<file path="config.mk">
export PLATFORM = asap7
export DESIGN_NAME = snake_game_ctrl
export DESIGN_NICKNAME = d
export VERILOG_FILES = /design/src/rtl/snake_pkg.sv /design/src/rtl/bcd_counter.sv /design/src/rtl/snake_game_ctrl.sv
export SDC_FILE = /design/constraint.sdc
export NUM_CORES = 1
export LEC_CHECK = 0
export ABC_AREA = 1
export BUFFER_PORTS_ARGS = -buffer_cell BUFx3_ASAP7_75t_R
export CORE_ASPECT_RATIO = 0.75
export CORE_MARGIN = 2
export CORE_UTILIZATION = 45
export CORNER = BC
export CTS_BUF_LIST = BUFx16f_ASAP7_75t_R
export DETAILED_ROUTE_END_ITERATION = 16
export PLACE_DENSITY = 0.76
export SYNTH_ARGS = -nofsm -noshare
export SYNTH_HDL_FRONTEND = slang
export SYNTH_SLANG_ARGS = --single-unit
</file>
<file path="constraint.sdc">
# times in ps, capacitances in fF
create_clock -name clk -period 390 [get_ports clk]
set_input_delay 39 -clock clk [delete_from_list [all_inputs] [get_ports clk]]
set_output_delay 39 -clock clk [all_outputs]
set_load 1 [all_outputs]
</file>
<file path="src/rtl/snake_pkg.sv">
// Shared definitions for the snake game-flow controller: state codes and
// default grid / timing constants.
package snake_pkg;

  // Encoded values of the state output.
  localparam logic [1:0] ST_IDLE      = 2'd0;
  localparam logic [1:0] ST_RUNNING   = 2'd1;
  localparam logic [1:0] ST_PAUSED    = 2'd2;
  localparam logic [1:0] ST_GAME_OVER = 2'd3;

  typedef enum logic [1:0] {
    S_IDLE      = ST_IDLE,
    S_RUNNING   = ST_RUNNING,
    S_PAUSED    = ST_PAUSED,
    S_GAME_OVER = ST_GAME_OVER
  } state_e;

  // Default playfield and step timing for the 12 MHz board build.
  localparam int DEF_GRID_SIZE_X   = 10;
  localparam int DEF_GRID_SIZE_Y   = 10;
  localparam int DEF_TICK_TIME_CLK = 12000000;
  localparam int DEF_TICK_MIN_CLK  = 3000000;
  localparam int DEF_TICK_DEC_CLK  = 500000;
  localparam int DEF_SCORE_DIGITS  = 2;

endpackage

</file>
<file path="src/rtl/bcd_counter.sv">
// Multi-digit BCD up-counter with synchronous clear; holds at all 9s.
module bcd_counter #(
  parameter int DIGITS = 2
) (
  input  logic                clk,
  input  logic                rst,
  input  logic                clr_i,
  input  logic                inc_i,
  output logic [4*DIGITS-1:0] count_o
);

  localparam logic [4*DIGITS-1:0] ALL_NINES = {DIGITS{4'h9}};

  logic [4*DIGITS-1:0] count_q, count_d;
  logic                carry;

  // Next count: ripple a carry through the digits, stop at all 9s.
  always_comb begin
    // NOTE: every variable gets a default first so no path leaves it unassigned (no latch).
    count_d = count_q;
    carry   = 1'b1;
    if (clr_i) begin
      count_d = '0;
    end else if (inc_i && (count_q != ALL_NINES)) begin
      for (int i = 0; i < DIGITS; i++) begin
        if (carry) begin
          if (count_q[4*i +: 4] == 4'd9) begin
            count_d[4*i +: 4] = 4'd0;
          end else begin
            count_d[4*i +: 4] = count_q[4*i +: 4] + 4'd1;
            carry             = 1'b0;
          end
        end
      end
    end
  end

  // Count register with synchronous reset.
  always_ff @(posedge clk) begin
    // NOTE: state registers use non-blocking assignments so all flops update together.
    if (rst) count_q <= '0;
    else     count_q <= count_d;
  end

  assign count_o = count_q;

endmodule

</file>
<file path="src/rtl/snake_game_ctrl.sv">
// Game-flow controller: run/pause/game-over FSM, accelerating step pulse,
// BCD score with high score, and a free-running seed for apple placement.
module snake_game_ctrl
  import snake_pkg::*;
#(
  parameter int GRID_SIZE_X   = DEF_GRID_SIZE_X,
  parameter int GRID_SIZE_Y   = DEF_GRID_SIZE_Y,
  parameter int TICK_TIME_CLK = DEF_TICK_TIME_CLK,
  parameter int TICK_MIN_CLK  = DEF_TICK_MIN_CLK,
  parameter int TICK_DEC_CLK  = DEF_TICK_DEC_CLK,
  parameter int SCORE_DIGITS  = DEF_SCORE_DIGITS,
  parameter int CBITS         = $clog2(TICK_TIME_CLK + 1),
  parameter int SBITS         = $clog2(GRID_SIZE_X * GRID_SIZE_Y)
) (
  input  logic                      clk,
  input  logic                      rst,
  input  logic                      start,
  input  logic                      pause,
  input  logic                      key_pressed,
  input  logic                      apple_eaten,
  input  logic                      collision,
  output logic                      step,
  output logic [1:0]                state,
  output logic [4*SCORE_DIGITS-1:0] score,
  output logic [4*SCORE_DIGITS-1:0] hi_score,
  output logic [CBITS-1:0]          period,
  output logic [SBITS-1:0]          seed
);

  localparam int               CELLS     = GRID_SIZE_X * GRID_SIZE_Y;
  localparam logic [CBITS-1:0] PER_INIT  = CBITS'(TICK_TIME_CLK);
  localparam logic [CBITS-1:0] PER_MIN   = CBITS'(TICK_MIN_CLK);
  localparam logic [CBITS:0]   DEC_W     = (CBITS+1)'(TICK_DEC_CLK);
  localparam logic [CBITS:0]   MIN_W     = (CBITS+1)'(TICK_MIN_CLK);
  localparam logic [SBITS-1:0] RND_LAST  = SBITS'(CELLS - 1);

  state_e                    state_q, state_d;
  logic [CBITS-1:0]          cnt_q, cnt_d;
  logic [CBITS-1:0]          period_q, period_d;
  logic                      step_q, step_d;
  logic [4*SCORE_DIGITS-1:0] hi_q, hi_d;
  logic [SBITS-1:0]          rnd_q, seed_q;
  logic [4*SCORE_DIGITS-1:0] score_w;
  logic                      score_clr, score_inc;

  // Faster period after an apple; one extra bit catches the borrow.
  logic [CBITS:0]   per_sub;
  logic [CBITS-1:0] per_apple;
  logic             terminal;

  assign per_sub   = {1'b0, period_q} - DEC_W;
  assign per_apple = (per_sub[CBITS] || (per_sub < MIN_W)) ? PER_MIN : per_sub[CBITS-1:0];
  // ">=" so a period shortened below the running count ends the step on the next edge.
  assign terminal  = (cnt_q >= (period_q - CBITS'(1)));

  bcd_counter #(
    .DIGITS (SCORE_DIGITS)
  ) u_score (
    .clk     (clk),
    .rst     (rst),
    .clr_i   (score_clr),
    .inc_i   (score_inc),
    .count_o (score_w)
  );

  // Next-state, tick counter, period and score control; start outranks everything.
  always_comb begin
    state_d   = state_q;
    cnt_d     = cnt_q;
    period_d  = period_q;
    step_d    = 1'b0;
    hi_d      = hi_q;
    score_clr = 1'b0;
    score_inc = 1'b0;
    if (start) begin
      state_d   = S_RUNNING;
      cnt_d     = '0;
      period_d  = PER_INIT;
      score_clr = 1'b1;
    end else begin
      unique case (state_q)
        S_RUNNING: begin
          if (collision) begin
            state_d = S_GAME_OVER;
            if (score_w > hi_q) hi_d = score_w;
          end else if (pause) begin
            state_d = S_PAUSED;
          end else begin
            if (terminal) begin
              cnt_d  = '0;
              step_d = 1'b1;
            end else begin
              cnt_d = cnt_q + CBITS'(1);
            end
            if (apple_eaten) begin
              score_inc = 1'b1;
              period_d  = per_apple;
            end
          end
        end
        S_PAUSED: begin
          if (pause) state_d = S_RUNNING;
        end
        default: ;
      endcase
    end
  end

  // Game-flow registers with synchronous reset.
  always_ff @(posedge clk) begin
    if (rst) begin
      state_q  <= S_IDLE;
      cnt_q    <= '0;
      period_q <= PER_INIT;
      step_q   <= 1'b0;
      hi_q     <= '0;
    end else begin
      state_q  <= state_d;
      cnt_q    <= cnt_d;
      period_q <= period_d;
      step_q   <= step_d;
      hi_q     <= hi_d;
    end
  end

  // Free-running cell index, sampled into the seed on any keypress.
  always_ff @(posedge clk) begin
    if (rst) begin
      rnd_q  <= '0;
      seed_q <= '0;
    end else begin
      rnd_q <= (rnd_q == RND_LAST) ? '0 : rnd_q + SBITS'(1);
      if (key_pressed) seed_q <= rnd_q;
    end
  end

  assign step     = step_q;
  assign state    = state_q;
  assign score    = score_w;
  assign hi_score = hi_q;
  assign period   = period_q;
  assign seed     = seed_q;

endmodule

</file>
# Word-level counts from Yosys, hierarchy flattened

Index checks and enable logic that the tools add are counted.

Logic and storage cells: 66
Output and inout bits: 50
Input port bits: 7
Register bits after elaboration: 81

Bitwise gates (word level): 4
Magnitude comparators: 3
Muxes and demuxes: 19
Equality and inequality tests: 10
Reductions and logical operators: 14
Add/subtract/negate cells: 6

Operators with widths:

| kind                     | count |
|---|---|
| $mux W24                 | 2 |
| $lt A25 B22 Y1 const B   | 1 |
| $sub A24 B19 Y25 const B | 1 |
| $add A24 B1 Y24 const B  | 1 |
| $ge A24 B24 Y1           | 1 |
| $sub A24 B1 Y24 const B  | 1 |
| $mux W1                  | 11 |
| $reduce_and A3 Y1        | 3 |
| $add A4 B1 Y4 const B    | 2 |
| $eq A4 B4 Y1 const B     | 2 |
| $gt A8 B8 Y1             | 1 |
| $mux W4                  | 2 |
| $ne A8 B8 Y1 const B     | 1 |
| $reduce_and A4 Y1        | 2 |
| $add A7 B1 Y7 const B    | 1 |
| $eq A7 B7 Y1 const B     | 1 |
| $mux W2                  | 3 |
| $ne A3 B3 Y1 const B     | 2 |
| $reduce_or A2 Y1         | 3 |
| $reduce_or A5 Y1         | 1 |
| $ne A4 B4 Y1 const B     | 1 |
| $not A1 Y1               | 4 |
| $pmux W2 S2              | 1 |
| $reduce_bool A3 Y1       | 1 |
| other kinds (7)          | 7 |

# Longest topological paths before layout

Gate-level depths: netlist of the first run.

Depth after elaboration: 9
Depth in mapped cells: 16
Depth with buffers taken out: 14

# By module

A second synthesis of the first run with hierarchy kept.

Cells, all modules: 787
Area total of the unflattened synthesis: 95.018 µm²

By module, submodules not included:

| module          | cells an instance | area each (µm²) | seq. area each (µm²) | instances |
|---|---|---|---|---|
| snake_game_ctrl | 722               | 86.518          | 19.829               | 1 |
| bcd_counter     | 65                | 8.500           | 2.333                | 1 |

# Least setup slack after synthesis of the first run

No wires, ideal clock.

Path kind: flip-flop to flip-flop
From: register period_q[6], in the netlist period[6]
To: register cnt_q[10]
Setup slack: 83.3 ps
Library setup time: 12.8 ps
Cell stages (with the launch flop): 15
Path buffers: 2
Arrival: 293.9 ps
Clock period less this slack: 306.7 ps
Cells stage by stage: DFFHQNx1 NAND2x2 NOR2x2 NAND2x2 BUFx12f NOR3x2 XOR2x2 OAI21x1 NOR2x2 NAND3x1 NOR2x1 NOR2x1 AOI21x1 BUFx12f NOR3x2

Cells in the longest elaborated chain, start to end: 3

Ends and longest elaborated chain:

| what                     | RTL line               | source |
|---|---|---|
| start: declaration       | snake_game_ctrl.sv:39  | `logic [CBITS-1:0] period_q, period_d;` |
| start signal: assignment | snake_game_ctrl.sv:120 | `period_q <= period_d;` |
| $sub A24 B1 Y24          | snake_game_ctrl.sv:54  | `assign terminal = (cnt_q >= (period_q - CBITS'(1)));` |
| $ge A24 B24 Y1           | snake_game_ctrl.sv:54  |  |
| $mux W24                 | snake_game_ctrl.sv:89  | `if (terminal) begin` |
| end signal: assignment   | snake_game_ctrl.sv:119 | `cnt_q <= cnt_d;` |
| end: declaration         | snake_game_ctrl.sv:38  | `logic [CBITS-1:0] cnt_q, cnt_d;` |

No other way between the ends.
A chain may end at the register's enable or synchronous reset.

# Final worst setup path of the first run

From: register period_q[5], in the netlist period[5]
To: register cnt_q[3]

The elaborated chain is that of the path after synthesis.

==> metrics.json, run 1 <==
{
  "num_rows": {"value": 43},
  "worstSetupStartpointType": {"value": "flop"},
  "cts_max_path_buffers": {"value": 2},
  "max_freq": {"value": 2.83, "unit": "GHz"},
  "totalPowerFinal": {"value": 752, "unit": "µW"},
  "synthTopCellsByArea": {"value": "DFFHQNx1, NAND2x1, NOR2x1"},
  "post_dr_vias_cell": {"value": 6.83},
  "final_common_cell": {"value": "INVx1"},
  "report.final.setup_viol": {"value": 0},
  "die_area": {"value": 319, "unit": "µm²"},
  "static-leakage-power": {"value": 63.8, "unit": "nW"},
  "floorplan.initialDensity": {"value": 0.467},
  "critPathCaptureType": {"value": "flop"},
  "global_route_wire_length_before_repair": {"value": 2590, "unit": "µm"},
  "tns": {"value": 0, "unit": "ps"},
  "worstPathMaxFanout": {"value": 19},
  "synth_seq_area_share": {"value": 0.258},
  "ctsRootBufferMaster": {"value": "BUFx16f"},
  "io_buffers": {"value": 51},
  "clk_latency_worst_skew_pair": {"value": 39, "unit": "ps"},
  "num_vias": {"value": 5727},
  "use_m4": {"value": 0.0263},
  "synth.ff_latch_count": {"value": 76},
  "p_sw_frac": {"value": 0.250},
  "cp_slowest_cell": {"value": "DFFHQNx1"},
  "avg_synthesized_cell_area": {"value": 0.121, "unit": "µm²"},
  "period_needed": {"value": 353, "unit": "ps"},
  "final_util": {"value": 0.515},
  "drt_iter0_markers": {"value": 106},
  "place_ws": {"value": 48.3, "unit": "ps"},
  "routed_wire_length_per_instance": {"value": 1.88, "unit": "µm"},
  "p_seq_frac": {"value": 0.404},
  "cp_data_arrival_time": {"value": 380, "unit": "ps"},
  "drive_above_1_share": {"value": 0.291},
  "final_nets": {"value": 755},
  "cts_tree": {"value": "done"},
  "m2_usage": {"value": 0.144},
  "power_per_cell_area": {"value": 7920, "unit": "nW/µm²"},
  "stdcell_area": {"value": 94.9, "unit": "µm²"},
  "htree_levels": {"value": 3},
  "final.setup.worst_slack": {"value": 36.6, "unit": "ps"},
  "drtAntennaViolNets": {"value": 0},
  "crit_family": {"value": "simple AND/OR/NAND/NOR gates"},
  "critPathRequiredTime": {"value": 416, "unit": "ps"},
  "number_of_drc_violations_after_detailed_routing": {"value": 0},
  "detailedRoute.firstPassIterationCount": {"value": 3},
  "clkSlewWorstSetupHoldPaths": {"value": 11, "unit": "ps"},
  "yosys_warnings": {"value": 1},
  "grt_most_used_layer": {"value": "M2"},
  "setup.worst_path.class": {"value": "reg -> reg"},
  "cts_buffers": {"value": 9},
  "most-common-layout-cells": {"value": "INVx1, NAND2x1, DFFHQNx1, NOR2x1, BUFx3"},
  "maxCapViolations": {"value": 0},
  "clockPowerShare": {"value": 0.537},
  "timing.critical_path.mode_cell": {"value": "AOI21x1"},
  "comb_power_share": {"value": 0.060},
  "die-width": {"value": 20.0, "unit": "µm"},
  "cts-resized-gates": {"value": 0},
  "core_region_area": {"value": 184, "unit": "µm²"},
  "wirelength": {"value": 1580, "unit": "µm"},
  "final_wtd_congestion": {"value": 0.566},
  "syn_to_layout_area_delta": {"value": 10.4, "unit": "%"},
  "portion_of_the_clock_cycle_consumed_by_the_worst_path_in_the_final_layout": {"value": 0.906},
  "post_synth_num_cell_types": {"value": 37},
  "max_stage_delay": {"value": 65, "unit": "ps"},
  "grt_start_max_net_pins": {"value": 29},
  "net-switching-power": {"value": 188, "unit": "µW"},
  "track_usage": {"value": 0.0603},
  "global_route.overflow_total": {"value": 0},
  "dp_hpwl": {"value": 1250, "unit": "µm"},
  "crit_buf_inv": {"value": 4},
  "worst_slew_pin_slew": {"value": 119, "unit": "ps"},
  "min-delay-path-class": {"value": "in -> reg"},
  "fillCellCount": {"value": 954},
  "post_synth_inst_count": {"value": 708},
  "synth_top_area_frac": {"value": 0.258},
  "finalMaxSlewViolations": {"value": 0},
  "grt_pass1_vias": {"value": 5278},
  "grtUsagem3": {"value": 0.111},
  "timing.critical_path.cells": {"value": "NAND2x2, NOR2x2, NAND2x2, BUFx3, INVx2, NAND2x1, INVx1, OAI21x1, AOI21x1, AOI21x1, OAI21x1, NAND2x1, AOI21x1, BUFx6f, NOR3x2"},
  "antennaDiodeCount": {"value": 0},
  "synth_largest_area_cell": {"value": "DFFHQNx1"},
  "postCtsSetupBuffers": {"value": 0},
  "io_pins": {"value": 57},
  "tritoncts_num_sinks": {"value": 76},
  "run_status": {"value": "finished, final reports clean"},
  "placed_area": {"value": 90.6, "unit": "µm²"},
  "max-slew-margin-rel": {"value": 0.627},
  "power.ir.vdd_worst": {"value": 0.00351, "unit": "V"},
  "setup_repair_after_global_routing_missed_its_margin": {"value": "no"},
  "hold_violations": {"value": 0},
  "clock-skew-final": {"value": 3.86, "unit": "ps"},
  "synthesis.area": {"value": 86.0, "unit": "µm²"},
  "cts_hold_buffers": {"value": 0},
  "chipHeight": {"value": 16.0, "unit": "µm"},
  "power.internal": {"value": 564, "unit": "µW"}
}
[flip-flops by register name, indices dropped and copies added (netlist names)]
signal,flops
cnt_q,24
hi_score,8
period,19
rnd_q,7
seed,7
state,2
step,1
u_score.count_o,8
[final cells by class]
cell class	count	area (µm²)	area share
flip-flops and latches	76	22.2	0.233
clock buffers	10	3.21	0.0338
multi-input cells	491	55.8	0.587
well taps	86	2.51	0.0264
clock inverters	6	1.12	0.0118
repair buffers	59	5.22	0.0550
tie cells	5	0.219	0.00230
inverters	106	4.75	0.0501
[worst paths after layout]
kind	cells past startpoint	startpoint	slack (ps)	end
worst max register to register	15	period[5]	37	cnt_q[3]
worst max-delay path	15	period[5]	37	cnt_q[3]
worst min register to register	2	cnt_q[18]	47	cnt_q[18]
worst min-delay path	3	rst	20	rnd_q[6]
[stage by stage]
stage / hold WS, ps / std cells
after floorplan: 45.1 / 712
after global placement: 46.9 / 823
after detailed placement: 47.1 / 823
after CTS: 19.4 / 839
after global routing: 19.3 / 839
final: 20.4 / 839
[cells in the mapped netlist]
cell type  instances
BUFx12f            3
OAI21x1           45
INVx3              1
AO221x1            3
NOR2x2            13
AO22x1             3
OA21x2            39
BUFx2             22
OA22x2             1
AOI221x1           1
NAND2x2            8
OR2x2              3
BUFx6f             1
XOR2x2            22
NAND3x1           22
OR3x1              1
NOR3x2            13
AND3x1            30
NAND3x2            1
NOR3x1            17
NAND2x1           82
INVx2              6
AND2x2            22
XNOR2x2            3
AO21x2             1
DFFHQNx1          76
AO21x1            36
BUFx4f             2
BUFx3              6
INVx1             99
TIELOx1            1
OA211x2           11
AND4x1             8
OAI22x1            2
OR4x1              3
AOI21x1           37
NOR2x1            64
[metal layers]
metal / wire length [µm] / share of wire / vias up
M2: 685 / 0.43 / 3092
M3: 727 / 0.46 / 226
M4: 128 / 0.081 / 51
M5: 38 / 0.024 / 0
M7: 0 / 0 / -
M6: 0 / 0 / 0
M1: - / - / 2358
[power by group through the flow]
| stage | clock network, mW | logic, mW | registers, mW |
|---|---|---|---|
| 2_1_floorplan | 0 | 0.0373 | 0.310 |
| 3_3_place_gp | 0 | 0.0447 | 0.312 |
| 3_5_place_dp | 0 | 0.0449 | 0.312 |
| 4_1_cts | 0.408 | 0.0451 | 0.304 |
| 5_1_grt | 0.418 | 0.0470 | 0.303 |
| 6_report | 0.404 | 0.0448 | 0.303 |
[kinds of logic (layout without fill, tap and decap cells)]
kind of cell	after synthesis	in the layout	share of synthesized area
simple gates	287	287	0.374
flops	76	76	0.258
other cells	1	5	0.000509
xor+xnor	25	25	0.0466
compound gates	179	179	0.227
buf+inv	140	181	0.0936
[tightest hold or removal path, cell delays in order]
cell,delay (ps)
BUFx3,11
AO21x1,13
NOR2x1,8
(Power assumes the default switching activity.)
==> inputs of run 2 (changes only) <==
RECOVER_POWER = 25   (was not set)
==> run 2 against run 1 <==
  * Die area did not move
  * Count of clock-buffer cells in the layout did not move
  * First-iteration DRC count is 3.8% higher
  * Sequential share of layout area is 0.072 points higher
  * Register-to-register slack about the same
  * Clock skew barely moved
  * Sequential power about the same
  * Final area decreased by 0.31%
==> metrics.json, run 2 (synthesis results as in run 1) <==
{
  "dr_wl_m3": {"value": 725, "unit": "µm", "change": "was 727 µm"},
  "cts_max_path_buffers": {"value": 2, "change": "unchanged"},
  "hold_violations": {"value": 0, "change": "unchanged"},
  "number_of_drc_violations_after_detailed_routing": {"value": 0, "change": "unchanged"},
  "routed_wire_length_per_instance": {"value": 1.88, "unit": "µm", "change": "about the same"},
  "ctsRootBufferMaster": {"value": "BUFx16f", "change": "unchanged"},
  "maxCapViolations": {"value": 0, "change": "unchanged"},
  "wirelength": {"value": 1580, "unit": "µm", "change": "about the same"},
  "setup_repair_after_global_routing_missed_its_margin": {"value": "no", "change": "unchanged"},
  "htree_levels": {"value": 3, "change": "unchanged"},
  "clkSlewWorstSetupHoldPaths": {"value": 11, "unit": "ps", "change": "about the same"},
  "max_flop_register": {"value": "cnt_q", "change": "unchanged"},
  "totalPowerFinal": {"value": 751, "unit": "µW", "change": "was 752 µW"},
  "final_common_cell": {"value": "INVx1", "change": "unchanged"},
  "critPathRequiredTime": {"value": 416, "unit": "ps", "change": "about the same"},
  "r2r.worst_path.cells": {"value": 15, "change": "unchanged"},
  "power.ir.vdd_worst": {"value": 0.00352, "unit": "V", "change": "was 0.00351 V"},
  "timing.critical_path.cells": {"value": "NAND2x2, NOR2x2, NAND2x2, BUFx3, INVx2, NAND2x1, INVx1, OAI21x1, AOI21x1, AOI21x1, OAI21x1, NAND2x1, AOI21x1, BUFx6f, NOR3x2", "change": "unchanged"},
  "wl_m4": {"value": 132, "unit": "µm", "change": "was 128 µm"},
  "report.final.setup_viol": {"value": 0, "change": "unchanged"},
  "cts_tree": {"value": "done", "change": "unchanged"},
  "grt_pass1_vias": {"value": 5278, "change": "unchanged"},
  "fillCellCount": {"value": 959, "change": "was 954"},
  "cts-resized-gates": {"value": 0, "change": "unchanged"},
  "reg2reg_slack": {"value": 37, "unit": "ps", "change": "about the same"},
  "static-leakage-power": {"value": 63.2, "unit": "nW", "change": "was 63.8 nW"},
  "placedCellCount": {"value": 823, "change": "unchanged"},
  "portion_of_the_clock_cycle_consumed_by_the_worst_path_in_the_final_layout": {"value": 0.906, "change": "about the same"},
  "power.internal": {"value": 563, "unit": "µW", "change": "was 564 µW"},
  "post_dr_vias_cell": {"value": 6.83, "change": "about the same"},
  "multi_input_comb_area": {"value": 55.8, "unit": "µm²", "change": "unchanged"},
  "final-instance-count-excl-fill": {"value": 839, "change": "unchanged"},
  "detailedRoute.firstPassIterationCount": {"value": 3, "change": "unchanged"},
  "crit_start": {"value": "period[5]", "change": "unchanged"},
  "worstPathMaxFanout": {"value": 19, "change": "unchanged"},
  "floorplan.initialDensity": {"value": 0.467, "change": "unchanged"},
  "max_stage_delay": {"value": 65, "unit": "ps", "change": "about the same"},
  "r2r-end": {"value": "cnt_q[3]", "change": "unchanged"},
  "global_route.overflow_total": {"value": 0, "change": "unchanged"},
  "wirelength_m2": {"value": 683, "unit": "µm", "change": "was 685 µm"},
  "drtAntennaViolNets": {"value": 0, "change": "unchanged"},
  "die-width": {"value": 20.0, "unit": "µm", "change": "unchanged"},
  "cp_slowest_cell": {"value": "DFFHQNx1", "change": "unchanged"},
  "p_sw_frac": {"value": 0.251, "change": "was 0.250"},
  "grt_start_max_net_pins": {"value": 29, "change": "unchanged"},
  "core_region_area": {"value": 184, "unit": "µm²", "change": "unchanged"},
  "io_buffers": {"value": 51, "change": "unchanged"},
  "period_needed": {"value": 353, "unit": "ps", "change": "about the same"},
  "cts_hold_buffers": {"value": 0, "change": "unchanged"},
  "worst_setup_path_endpoint": {"value": "cnt_q[3]", "change": "unchanged"},
  "antennaDiodeCount": {"value": 0, "change": "unchanged"},
  "most-common-layout-cells": {"value": "INVx1, NAND2x1, DFFHQNx1, NOR2x1, OAI21x1", "change": "was INVx1, NAND2x1, DFFHQNx1, NOR2x1, BUFx3"},
  "tns": {"value": 0, "unit": "ps", "change": "unchanged"},
  "postCtsSetupBuffers": {"value": 0, "change": "unchanged"},
  "final_nets": {"value": 755, "change": "unchanged"},
  "worst_slew_pin_slew": {"value": 119, "unit": "ps", "change": "about the same"},
  "cts_buffers": {"value": 9, "change": "unchanged"},
  "largest_register_ff_count": {"value": 24, "change": "unchanged"},
  "chipHeight": {"value": 16.0, "unit": "µm", "change": "unchanged"},
  "die_area": {"value": 319, "unit": "µm²", "change": "unchanged"},
  "final_wtd_congestion": {"value": 0.566, "change": "unchanged"},
  "drive_above_1_share": {"value": 0.291, "change": "unchanged"},
  "power_per_cell_area": {"value": 7940, "unit": "nW/µm²", "change": "was 7920 nW/µm²"},
  "global_route_wire_length_before_repair": {"value": 2590, "unit": "µm", "change": "unchanged"},
  "clockPowerShare": {"value": 0.538, "change": "was 0.537"},
  "clk_latency_worst_skew_pair": {"value": 39, "unit": "ps", "change": "about the same"},
  "drt_iter0_markers": {"value": 110, "change": "was 106"},
  "worstSetupStartpointType": {"value": "flop", "change": "unchanged"},
  "clock-skew-final": {"value": 3.86, "unit": "ps", "change": "about the same"},
  "setup.worst_path.class": {"value": "reg -> reg", "change": "unchanged"},
  "tritoncts_num_sinks": {"value": 76, "change": "unchanged"},
  "num_vias": {"value": 5732, "change": "was 5,727"},
  "cp_data_arrival_time": {"value": 379, "unit": "ps", "change": "was 380 ps"},
  "timing.critical_path.mode_cell": {"value": "AOI21x1", "change": "unchanged"},
  "track_usage": {"value": 0.0603, "change": "unchanged"},
  "ff_latch_area": {"value": 22.2, "unit": "µm²", "change": "unchanged"},
  "critPathCaptureType": {"value": "flop", "change": "unchanged"},
  "num_rows": {"value": 43, "change": "unchanged"},
  "io_pins": {"value": 57, "change": "unchanged"},
  "syn_to_layout_area_delta": {"value": 10.1, "unit": "%", "change": "was 10.4%"},
  "p_seq_frac": {"value": 0.404, "change": "about the same"},
  "max_freq": {"value": 2.83, "unit": "GHz", "change": "about the same"},
  "comb_power_share": {"value": 0.058, "change": "was 0.060"},
  "max-slew-margin-rel": {"value": 0.627, "change": "about the same"},
  "finalMaxSlewViolations": {"value": 0, "change": "unchanged"},
  "dp_hpwl": {"value": 1250, "unit": "µm", "change": "unchanged"},
  "worst_r2r_startpoint": {"value": "period[5]", "change": "unchanged"},
  "net-switching-power": {"value": 188, "unit": "µW", "change": "about the same"},
  "min-delay-path-class": {"value": "in -> reg", "change": "unchanged"},
  "run_status": {"value": "finished, final reports clean", "change": "unchanged"}
}
[run 2: cell types whose count changed in the layout (fill, tap and decap cells not counted)]
cell   delta
BUFx3    -20
BUFx2    +20
[run 2: worst max-delay path, delay by kind of cell (launching register included)]
family,cells,cell delay (ps)
AOI/OAI and AO/OA,5,56
and+or+nand+nor,6,114
buffers and inverters,4,74
DFF,1,65
[run 2: power by group through the flow]
stage / combinational [mW] / clock [mW] / sequential (mW)
floorplan: 0.0373 / 0 / 0.310
global placement: 0.0447 / 0 / 0.312
detailed placement: 0.0449 / 0 / 0.312
CTS: 0.0451 / 0.408 / 0.304
global route: 0.0461 / 0.418 / 0.303
finish: 0.0438 / 0.404 / 0.303
[run 2: cell type report]
class / count / share of cell area
Tie cell: 5 / 0.00231
Timing Repair Buffer: 59 / 0.0521
Clock buffer: 10 / 0.0339
Sequential cell: 76 / 0.234
Multi-Input combinational cell: 491 / 0.589
Clock inverter: 6 / 0.0119
Tap cell: 86 / 0.0265
Inverter: 106 / 0.0502
[run 2: metal layers]
layer,part of all wire,GRT usage,up-vias
M6,0,0,0
M7,0,0,-
M2,0.43,0.144,3095
M5,0.023,0.0123,0
M3,0.46,0.111,228
M1,-,-,2358
M4,0.084,0.0263,51
[run 2: per-stage QoR]
step           hold slack, ps  area (µm²)  worst slack, ps   util
6_report                 22.5        94.7             36.6  0.514
5_1_grt                  21.5        94.7             26.6  0.514
4_1_cts                  19.4        94.9             45.8  0.515
3_5_place_dp             47.1        90.6             48.3  0.492
3_3_place_gp             46.9        90.6             54.4  0.492
2_1_floorplan            45.1        86.2             83.3      -
[run 2: worst min-delay path by stage]
stage | cells after the start | end | slack (ps) | from
after floorplan | 1 | u_score.count_o[7] | 45 | u_score.count_o[7]
after global placement | 2 | rnd_q[5] | 47 | rnd_q[5]
after detailed placement | 2 | rnd_q[5] | 47 | rnd_q[5]
after CTS | 3 | rnd_q[6] | 19 | rst
after global routing | 3 | state[1] | 22 | pause
final | 3 | rnd_q[6] | 22 | rst
==> inputs of run 3 (changes only) <==
==> constraint.sdc (replaced) <==
# times in ps, capacitances in fF
create_clock -name clk -period 390 [get_ports clk]
set_input_delay 58.5 -clock clk [delete_from_list [all_inputs] [get_ports clk]]
set_output_delay 58.5 -clock clk [all_outputs]
set_load 1 [all_outputs]
==> run 3 against run 2 <==
  * Setup slack improved by 5.5 ps
  * Combinational power increased by 0.9%
  * Non-clock buffer count unchanged
  * Via count increased by 0.63%
  * Core utilization increased by 0.071 points
  * First-iteration DRC count decreased by 8.2%
  * Critical path depth unchanged
  * Critical endpoint unchanged
  * Largest power group unchanged
==> metrics.json, run 3 (synthesis results as in run 1) <==
{
  "syn_to_layout_area_delta": {"value": 10.2, "unit": "%", "change": "was 10.1%"},
  "fillCellCount": {"value": 941, "change": "was 959"},
  "max_freq": {"value": 2.87, "unit": "GHz", "change": "was 2.83 GHz"},
  "cts_tree": {"value": "done", "change": "unchanged"},
  "clk_latency_worst_skew_pair": {"value": 41, "unit": "ps", "change": "was 39 ps"},
  "multi_input_comb_area": {"value": 55.8, "unit": "µm²", "change": "unchanged"},
  "final_common_cell": {"value": "INVx1", "change": "unchanged"},
  "critPathCaptureType": {"value": "flop", "change": "unchanged"},
  "final_wtd_congestion": {"value": 0.576, "change": "was 0.566"},
  "tns": {"value": 0, "unit": "ps", "change": "unchanged"},
  "hold_violations": {"value": 0, "change": "unchanged"},
  "largest_register_ff_count": {"value": 24, "change": "unchanged"},
  "max-slew-margin-rel": {"value": 0.565, "change": "was 0.627"},
  "whs_path_depth": {"value": 3, "change": "unchanged"},
  "antennaDiodeCount": {"value": 0, "change": "unchanged"},
  "portion_of_the_clock_cycle_consumed_by_the_worst_path_in_the_final_layout": {"value": 0.892, "change": "was 0.906"},
  "grt_pass1_vias": {"value": 5252, "change": "was 5,278"},
  "cts_hold_buffers": {"value": 0, "change": "unchanged"},
  "worstPathMaxFanout": {"value": 16, "change": "was 19"},
  "power.ir.vdd_worst": {"value": 0.00403, "unit": "V", "change": "was 0.00352 V"},
  "worstSetupStartpointType": {"value": "flop", "change": "unchanged"},
  "global_route.overflow_total": {"value": 0, "change": "unchanged"},
  "htree_levels": {"value": 3, "change": "unchanged"},
  "tritoncts_num_sinks": {"value": 76, "change": "unchanged"},
  "post_dr_vias_cell": {"value": 6.87, "change": "was 6.83"},
  "die-width": {"value": 20.0, "unit": "µm", "change": "unchanged"},
  "io_pins": {"value": 57, "change": "unchanged"},
  "min-delay-path-class": {"value": "in -> reg", "change": "unchanged"},
  "drive_above_1_share": {"value": 0.291, "change": "unchanged"},
  "report.final.setup_viol": {"value": 0, "change": "unchanged"},
  "setup_repair_after_global_routing_missed_its_margin": {"value": "no", "change": "unchanged"},
  "clock-skew-final": {"value": 5.02, "unit": "ps", "change": "was 3.86 ps"},
  "core_region_area": {"value": 184, "unit": "µm²", "change": "unchanged"},
  "grt_start_max_net_pins": {"value": 26, "change": "was 29"},
  "setup.worst_path.class": {"value": "reg -> reg", "change": "unchanged"},
  "period_needed": {"value": 348, "unit": "ps", "change": "was 353 ps"},
  "wirelength": {"value": 1580, "unit": "µm", "change": "about the same"},
  "dp_hpwl": {"value": 1240, "unit": "µm", "change": "was 1250 µm"},
  "track_usage": {"value": 0.0605, "change": "was 0.0603"},
  "finalMaxSlewViolations": {"value": 0, "change": "unchanged"},
  "io_buffers": {"value": 51, "change": "unchanged"},
  "worst_slew_pin_slew": {"value": 139, "unit": "ps", "change": "was 119 ps"},
  "postCtsSetupBuffers": {"value": 0, "change": "unchanged"},
  "routed_wire_length_per_instance": {"value": 1.88, "unit": "µm", "change": "about the same"},
  "maxCapViolations": {"value": 0, "change": "unchanged"},
  "num_rows": {"value": 43, "change": "unchanged"},
  "totalPowerFinal": {"value": 754, "unit": "µW", "change": "was 751 µW"},
  "r2r.worst_path.cells": {"value": 15, "change": "unchanged"},
  "global_route_wire_length_before_repair": {"value": 2610, "unit": "µm", "change": "was 2590 µm"},
  "cp_data_arrival_time": {"value": 375, "unit": "ps", "change": "was 379 ps"},
  "final_nets": {"value": 755, "change": "unchanged"},
  "run_status": {"value": "finished, final reports clean", "change": "unchanged"},
  "cts-resized-gates": {"value": 0, "change": "unchanged"},
  "max_flop_register": {"value": "cnt_q", "change": "unchanged"},
  "number_of_drc_violations_after_detailed_routing": {"value": 0, "change": "unchanged"},
  "floorplan.initialDensity": {"value": 0.467, "change": "unchanged"},
  "cts_buffers": {"value": 9, "change": "unchanged"},
  "most-common-layout-cells": {"value": "INVx1, NAND2x1, DFFHQNx1, NOR2x1, OAI21x1", "change": "unchanged"},
  "cts_max_path_buffers": {"value": 2, "change": "unchanged"},
  "critPathRequiredTime": {"value": 417, "unit": "ps", "change": "was 416 ps"},
  "ctsRootBufferMaster": {"value": "BUFx16f", "change": "unchanged"},
  "num_vias": {"value": 5768, "change": "was 5,732"},
  "static-leakage-power": {"value": 63.4, "unit": "nW", "change": "was 63.2 nW"},
  "die_area": {"value": 319, "unit": "µm²", "change": "unchanged"},
  "power_per_cell_area": {"value": 7960, "unit": "nW/µm²", "change": "was 7940 nW/µm²"},
  "chipHeight": {"value": 16.0, "unit": "µm", "change": "unchanged"},
  "clkSlewWorstSetupHoldPaths": {"value": 11, "unit": "ps", "change": "about the same"},
  "drt_iter0_markers": {"value": 101, "change": "was 110"},
  "ff_latch_area": {"value": 22.2, "unit": "µm²", "change": "unchanged"},
  "detailedRoute.firstPassIterationCount": {"value": 3, "change": "unchanged"},
  "drtAntennaViolNets": {"value": 0, "change": "unchanged"}
}
run 3: cell type report:
cell class              count  share of cell area
repair buffers             59              0.0532
multi-input cells         491               0.588
tie cells                   5             0.00231
inverters                 106              0.0501
flip-flops and latches     76               0.234
well taps                  86              0.0265
clock buffers              10              0.0338
clock inverters             6              0.0120
run 3: final timing paths:
check | to | from | slack (ps)
setup / recovery | cnt_q[3] | period[5] | 42
hold reg to reg | cnt_q[18] | cnt_q[18] | 48
setup reg to reg | cnt_q[3] | period[5] | 42
hold / removal | rnd_q[6] | rst | 42
run 3: report_power, final:
group | total [mW] | switching (mW) | internal [mW]
sequential | 0.304 | 0.00415 | 0.299
combinational | 0.0442 | 0.0267 | 0.0175
clock | 0.406 | 0.160 | 0.247
total | 0.754 | 0.190 | 0.564
run 3: per-stage QoR:
stage | std cells | setup WS (ps) | cell area, µm² | util | hold WS, ps
floorplan | 712 | 83.3 | 86.2 | - | 45.1
global placement | 823 | 54.1 | 90.7 | 0.492 | 47.1
detailed placement | 823 | 48.5 | 90.7 | 0.492 | 47.6
CTS | 839 | 49.1 | 95.0 | 0.516 | 39.7
global route | 839 | 24.8 | 94.8 | 0.514 | 41.2
finish | 839 | 42.1 | 94.8 | 0.514 | 42.4
run 3: worst max-delay path: stages, from the launching register on:
cell	delay, ps
DFFHQNx1	65
NAND2x2	25
NOR2x2	23
NAND2x2	21
BUFx3	27
INVx2	10
NAND2x1	20
INVx1	13
OAI21x1	12
AOI21x1	12
AOI21x1	12
OAI21x1	10
NAND2x1	11
AOI21x1	12
BUFx6f	24
NOR3x2	12
run 3: metal layers:
metal	share of wire	routed length [µm]	global-route usage	vias to the layer above
M1	-	-	-	2359
M2	0.43	685	0.148	3088
M3	0.46	721	0.112	268
M4	0.080	126	0.0185	53
M5	0.027	43	0.0163	0
M6	0	0	0	0
M7	0	0	0	-
